`src/rtl/sine_rom_arbiter_if.sv`:
```
// Bus bundle for the two-channel sine ROM arbiter: request channels, ROM port and scaled output.
interface sine_rom_arbiter_if #(
  parameter int ADDR_W = 10,
  parameter int DATA_W = 16
);
  logic              req0;
  logic [ADDR_W-1:0] addr0;
  logic [1:0]        shift0;
  logic              gnt0;
  logic              req1;
  logic [ADDR_W-1:0] addr1;
  logic [1:0]        shift1;
  logic              gnt1;
  logic              rom_en;
  logic [ADDR_W-1:0] rom_addr;
  logic [DATA_W-1:0] rom_data;
  logic [DATA_W+1:0] dout;
  logic              dout_valid;
  logic              dout_ch;

  modport slave (
    input  req0, addr0, shift0, req1, addr1, shift1, rom_data,
    output gnt0, gnt1, rom_en, rom_addr, dout, dout_valid, dout_ch
  );

  modport master (
    output req0, addr0, shift0, req1, addr1, shift1, rom_data,
    input  gnt0, gnt1, rom_en, rom_addr, dout, dout_valid, dout_ch
  );
endinterface

```
`src/rtl/sine_rom_arbiter.sv`:
```
// Round-robin arbiter sharing one registered sine ROM between two channels,
// followed by a two-stage pipeline that scales each sample by a per-request left shift.
module sine_rom_arbiter #(
  parameter int ADDR_W = 10,
  parameter int DATA_W = 16
) (
  input  logic               clk,
  input  logic               rst,
  sine_rom_arbiter_if.slave  bus
);

  function automatic logic [1:0] sat_shift(input logic [1:0] sh);
    return (sh == 2'd3) ? 2'd2 : sh;
  endfunction

  function automatic logic [DATA_W+1:0] scale(input logic [DATA_W-1:0] s, input logic [1:0] sh);
    logic [DATA_W+1:0] ext;
    ext = {2'b00, s};
    return ext << sh;
  endfunction

  logic              prio_q, prio_d;
  logic              gnt0, gnt1, accept;
  logic [ADDR_W-1:0] rom_addr;
  logic              vld_p1_q, vld_p1_d;
  logic              ch_p1_q, ch_p1_d;
  logic [1:0]        shift_p1_q, shift_p1_d;
  logic              vld_p2_q, vld_p2_d;
  logic              ch_p2_q, ch_p2_d;
  logic [DATA_W+1:0] dout_p2_q, dout_p2_d;

  always_comb begin
    gnt0 = 1'b0;
    gnt1 = 1'b0;
    if (!rst) begin
      if (bus.req0 && (!bus.req1 || !prio_q)) gnt0 = 1'b1;
      else if (bus.req1)                     gnt1 = 1'b1;
    end
    accept   = gnt0 | gnt1;
    rom_addr = gnt0 ? bus.addr0 : (gnt1 ? bus.addr1 : '0);
    // prio points at the channel that lost the most recent accept
    prio_d   = gnt0 ? 1'b1 : (gnt1 ? 1'b0 : prio_q);

    // Stage 1: capture request attributes at the accept edge
    vld_p1_d   = accept;
    ch_p1_d    = accept ? gnt1 : ch_p1_q;
    shift_p1_d = accept ? sat_shift(gnt1 ? bus.shift1 : bus.shift0) : shift_p1_q;

    // Stage 2: combine with the ROM word that arrives one cycle after rom_en
    vld_p2_d  = vld_p1_q;
    ch_p2_d   = vld_p1_q ? ch_p1_q : ch_p2_q;
    dout_p2_d = vld_p1_q ? scale(bus.rom_data, shift_p1_q) : dout_p2_q;
  end

  always_ff @(posedge clk) begin
    if (rst) begin
      prio_q     <= 1'b0;
      vld_p1_q   <= 1'b0;
      ch_p1_q    <= 1'b0;
      shift_p1_q <= 2'd0;
      vld_p2_q   <= 1'b0;
      ch_p2_q    <= 1'b0;
      dout_p2_q  <= '0;
    end else begin
      prio_q     <= prio_d;
      vld_p1_q   <= vld_p1_d;
      ch_p1_q    <= ch_p1_d;
      shift_p1_q <= shift_p1_d;
      vld_p2_q   <= vld_p2_d;
      ch_p2_q    <= ch_p2_d;
      dout_p2_q  <= dout_p2_d;
    end
  end

  assign bus.gnt0       = gnt0;
  assign bus.gnt1       = gnt1;
  assign bus.rom_en     = accept;
  assign bus.rom_addr   = rom_addr;
  assign bus.dout       = dout_p2_q;
  assign bus.dout_valid = vld_p2_q;
  assign bus.dout_ch    = ch_p2_q;

endmodule
```
`src/flat_wrapper.sv`:
```
// flat-port wrapper written by rule: the top's interface ports become plain ports
module sine_rom_arbiter_flat 
#(
  parameter int ADDR_W = 10,
  parameter int DATA_W = 16
)
  (clk, rst, bus_req0, bus_addr0, bus_shift0, bus_req1, bus_addr1, bus_shift1, bus_rom_data, bus_gnt0, bus_gnt1, bus_rom_en, bus_rom_addr, bus_dout, bus_dout_valid, bus_dout_ch);
  sine_rom_arbiter_if #(.ADDR_W(ADDR_W), .DATA_W(DATA_W)) bus_i ();
  input  logic clk;
  input  logic rst;
  input wire logic [$bits(bus_i.req0)-1:0] bus_req0;
  input wire logic [$bits(bus_i.addr0)-1:0] bus_addr0;
  input wire logic [$bits(bus_i.shift0)-1:0] bus_shift0;
  input wire logic [$bits(bus_i.req1)-1:0] bus_req1;
  input wire logic [$bits(bus_i.addr1)-1:0] bus_addr1;
  input wire logic [$bits(bus_i.shift1)-1:0] bus_shift1;
  input wire logic [$bits(bus_i.rom_data)-1:0] bus_rom_data;
  output wire logic [$bits(bus_i.gnt0)-1:0] bus_gnt0;
  output wire logic [$bits(bus_i.gnt1)-1:0] bus_gnt1;
  output wire logic [$bits(bus_i.rom_en)-1:0] bus_rom_en;
  output wire logic [$bits(bus_i.rom_addr)-1:0] bus_rom_addr;
  output wire logic [$bits(bus_i.dout)-1:0] bus_dout;
  output wire logic [$bits(bus_i.dout_valid)-1:0] bus_dout_valid;
  output wire logic [$bits(bus_i.dout_ch)-1:0] bus_dout_ch;
  assign bus_i.req0 = bus_req0;
  assign bus_i.addr0 = bus_addr0;
  assign bus_i.shift0 = bus_shift0;
  assign bus_i.req1 = bus_req1;
  assign bus_i.addr1 = bus_addr1;
  assign bus_i.shift1 = bus_shift1;
  assign bus_i.rom_data = bus_rom_data;
  assign bus_gnt0 = bus_i.gnt0;
  assign bus_gnt1 = bus_i.gnt1;
  assign bus_rom_en = bus_i.rom_en;
  assign bus_rom_addr = bus_i.rom_addr;
  assign bus_dout = bus_i.dout;
  assign bus_dout_valid = bus_i.dout_valid;
  assign bus_dout_ch = bus_i.dout_ch;
  sine_rom_arbiter #(.ADDR_W(ADDR_W), .DATA_W(DATA_W)) u_core (.clk(clk), .rst(rst), .bus(bus_i));
endmodule
```
`config.mk`:
```
export PLATFORM = ihp-sg13g2
export DESIGN_NAME = sine_rom_arbiter_flat
export DESIGN_NICKNAME = d
export VERILOG_FILES = /design/src/rtl/sine_rom_arbiter_if.sv /design/src/rtl/sine_rom_arbiter.sv /design/src/flat_wrapper.sv
export SDC_FILE = /design/constraint.sdc
export NUM_CORES = 1
export LEC_CHECK = 0
export BUFFER_PORTS_ARGS = -buffer_cell sg13g2_buf_2
export CAP_MARGIN = 20
export CORE_ASPECT_RATIO = 0.7
export CORE_MARGIN = 35
export CORE_UTILIZATION = 40
export CTS_BUF_LIST = sg13g2_buf_8
export DETAILED_ROUTE_END_ITERATION = 8
export PLACE_DENSITY = 0.67
export RECOVER_POWER = 50
export SLEW_MARGIN = 20
export SYNTH_ARGS = -nofsm -noshare
export SYNTH_HDL_FRONTEND = slang
export SYNTH_SLANG_ARGS = --single-unit
export TNS_END_PERCENT = 1
```
`constraint.sdc`:
```
create_clock -name clk -period 1.05 [get_ports clk]
set_clock_uncertainty 0.2 [all_clocks]
set_input_delay 0 -clock clk [delete_from_list [all_inputs] [get_ports clk]]
set_output_delay 0 -clock clk [all_outputs]
set_load 0.005 [all_outputs]
```
==> parameters.txt <==
Parameter                              Value

Outcome
  Outcome    finished, violations left
  Violations in the final reports    hold timing, setup timing

Finish
  Ant. Diodes    0
  Fin nets    ~360
  Fraction of final layout cells sized beyond drive strength 1    32.6%
  Final cell count without fillers    316
  Final std cell area, no fill    approximately 4300 um^2
  Area growth from synthesis to layout    43.0%
  Layout fillers    386

STA
  Worst setup slack after layout    -121 ps
  Fin crit period    about 1200 ps
  Final worst path period share    111%
  Peak Freq    between 800 and 900 MHz
  Slew HR    between 90 and 100%
  Final number of max-transition violations    0
  Max-fanout violation count    0
  Hold Violations, Final    4
  Final number of setup-violating endpoints    20
  Transition time at the pin with the least slew margin    between 150 and 200 ps
  Worst hold-check slack    -175 ps
  Setup repair after global routing missed its margin    true

Routing
  DRC violation count after routing    0
  Number of DRC markers after the initial detailed-route iteration    45
  Antenna-violating nets left    0
  Vias per inst    4.90
  WL Metal3    around 3400 um
  Metal4 layer wire length in the routed design    about 7 um
  Routed Metal2 length    between 4000 and 5000 um
  Aggregate routed wire length    about 8300 um
  Mean routed wirelength per cell    26.4 um
  Router iterations before antenna repair    4
  Total number of vias    about 1500

Floorplan
  Row Count    18
  Die Outline Area    ~25000 um^2
  Y dimension of the die    around 140 um
  Floorplan Core Area    ~7000 um^2
  I/O pin total    77
  Initial Util    42.6%
  Die boundary width    about 170 um
  TAP cells    0

Synthesis
  Total of flip-flops plus latches after synthesis    25
  Post-Syn Instances    between 150 and 200
  Xor/xnor cell area share of the yosys netlist    0%
  Share of the synthesized area in the top cell type    between 40% and 50%
  Synthesized cell area    approximately 3000 um^2
  Mean instance size in the synthesized netlist    about 16 um^2
  Sequential area share after synthesis    40.9%
  Complex-gate fraction of the synthesized area    13.3%
  Synth top cells by count    sg13g2_dfrbpq_1, sg13g2_nor2_1, sg13g2_mux2_1, sg13g2_a21oi_1, sg13g2_nand2_1
  Count of yosys warnings during synthesis    1
  Simple-gate share of the synthesized area    about 16%
  Dominant combinational cell family by area after synthesis    multiplexers
  Cell type with the highest aggregate area in the netlist    sg13g2_dfrbpq_1
  Count of unique library cells instantiated by Yosys    23
  Post-synthesis mux area share    a little under a fifth
  Flip-flop cell with the highest count after synthesis    sg13g2_dfrbpq_1
  Most frequent cell after synthesis    sg13g2_dfrbpq_1
  Cells taking the most area after synthesis    sg13g2_dfrbpq_1, sg13g2_mux2_1, sg13g2_mux2_2

Placed design
  Placed Instance Area    3870 um^2
  Placer Congestion    approximately 0.52
  Buffers on Ports    76
  Placed insts    ~290
  Setup Slack @ Placement    -11.8 ps
  Detail Placement HPWL    6940 um

Worst setup path
  Setup crit end kind    output pin
  Worst-path cell with the longest stage delay    sg13g2_dfrbpq_2
  Slowest stage delay, CP    ~190 ps
  Setup CP Type    reg -> out
  Delay-heaviest family, CP    buffers and inverters
  Signal arrival time at the worst endpoint    ~970 ps
  Critical path buffers and inverters    3
  Worst reg2reg path depth    5
  Most frequent cell on the critical path    sg13g2_buf_2
  Element type at the critical path start    flip-flop
  Data required time at the worst endpoint    approximately 850 ps
  Critical-path maximum fanout    3
  FF-to-FF End    u_core.bus.dout[15]$_SDFFE_PP0P_
  Cells traversed along the worst timing path    nand2b_1 > nand3_1 > buf_2 > buf_8 > o21ai_1 > buf_2
  Startpoint of the lowest-slack register-to-register path    u_core.shift_p1_q[0]$_SDFFE_PP0P_
  R2r setup slk    -30 ps

Clock network
  Clock insertion delay at the later pin of the skew report    140 ps
  Root Buffer    sg13g2_buf_8
  Clock tree from TritonCTS    done
  Clock transition time at the flip-flop clock pins of the worst setup and hold paths    about 30 ps
  Max clock buf depth    2
  Sinks on the clock net    25
  Number of CTS-inserted buffers    5
  Number of H-tree levels    2

Hold path
  Class of the worst hold path    in -> reg
  Endpoint with the worst hold slack    u_core.ch_p1_q$_SDFFE_PP0P_
  Min-Delay Path Depth    2
  Critical hold path startpoint    rst

GRT
  GRT Residual Overflow    0
  Number of global-route vias before repair    ~1700
  All-layer global routing usage    between 4 and 5%
  Maximum number of pins on one net before global-route repair    9
  Initial antenna violation count    0
  Wire length of the first global-routing pass    about 12000 um

Power and ir drop
  Worst IR drop on VDD    ~11 mV
  Lkg Pwr    200 nW
  Total power divided by cell area    about 570 nW/um^2

Flow run
  Count of max-cap constraint violations    0
-- layer usage --
| metal | track usage, % | up-vias | part of all wire [%] |
|---|---|---|---|
| Metal1 | - | 866 | - |
| Metal2 | 11.2 | 677 | 59 |
| Metal3 | 7.09 | 4 | 41 |
| Metal4 | 0 | 0 | 0.084 |
| Metal5 | 0 | - | 0 |
-- logic make-up (layout without fill, tap and decap cells) --
family	after synthesis	in the layout
flops	25	25
mux	29	29
other cells	1	25
compound gates	40	40
simple gates	60	60
buf+inv	28	137
-- sequential cells by signal (all words and copies together), names as in the netlist --
name	cells
u_core.prio_q	1
u_core.bus.dout	18
u_core.vld_p1_q	1
u_core.shift_p1_q	2
u_core.bus.dout_ch	1
u_core.ch_p1_q	1
u_core.bus.dout_valid	1
-- through the flow --
stage	utilization, %	hold slack, ps	TNS (ps)	power, mW
2_1_floorplan	-	-128	0	1.64
4_1_cts	60.4	-184	-428	2.47
3_5_place_dp	55.1	-25.1	-31.1	1.81
6_report	60.9	-175	-713	2.45
3_3_place_gp	55.1	-31.9	0	1.81
5_1_grt	60.9	-175	-2120	2.54
-- layout make-up --
class / instances / area (um^2) / share of cell area, %
Multi-Input combinational cell: 129 / 1470 / 34.4
Clock inverter: 3 / 16.3 / 0.382
Sequential cell: 25 / 1230 / 28.7
Timing Repair Buffer: 114 / 1170 / 27.4
Inverter: 15 / 88.9 / 2.08
Clock buffer: 5 / 118 / 2.76
Tie cell: 25 / 181 / 4.24
-- how the worst max path moves through the flow --
stage                                      start                          endpoint  depth (start not counted)
5_1_grt               u_core.prio_q$_SDFFE_PP0P_                   bus_rom_addr[8]                          6
3_3_place_gp   u_core.shift_p1_q[0]$_SDFFE_PP0P_  u_core.bus.dout[10]$_SDFFE_PP0P_                          5
3_5_place_dp   u_core.shift_p1_q[0]$_SDFFE_PP0P_   u_core.bus.dout[8]$_SDFFE_PP0P_                          5
4_1_cts               u_core.prio_q$_SDFFE_PP0P_                   bus_rom_addr[0]                          6
6_report              u_core.prio_q$_SDFFE_PP0P_                   bus_rom_addr[8]                          6
2_1_floorplan  u_core.shift_p1_q[0]$_SDFFE_PP0P_  u_core.bus.dout[12]$_SDFFE_PP0P_                          6
-- where the power goes --
| part | switching [mW] | internal, mW |
|---|---|---|
| registers | 0.0217 | 1.36 |
| clock network | 0.248 | 0.360 |
| logic | 0.198 | 0.261 |
-- worst register-to-register path, stage delays in order, from the launching register on --
cell and delay [ps]:
sg13g2_dfrbpq_2 220, sg13g2_buf_8 100, sg13g2_mux2_2 180, sg13g2_mux2_1 130, sg13g2_a21oi_2 90, sg13g2_nor2_2 30
-- cells in the final DEF (no fill, tap or decap), drive strengths merged --
| master | count |
|---|---|
| nor2b | 15 |
| and3 | 1 |
| buf | 108 |
| dfrbpq | 25 |
| o21ai | 15 |
| a21o | 1 |
| nor2 | 21 |
| nand3 | 2 |
| tiehi | 25 |
| nand2b | 2 |
| inv | 18 |
| nand2 | 16 |
| nand3b | 2 |
| and2 | 1 |
| mux2 | 29 |
| a22oi | 3 |
| dlygate4sd3 | 11 |
| a21oi | 21 |
-- what timing repair did --
action                                  CTS  global route
resized for setup                         9             6
hold buffers                             10             1
setup buffers                             5             1
endpoints found under the hold margin    10             4
endpoints found under the setup margin   22            27
pin swaps                                 5             4
Power figures use the tool's default switching activity.
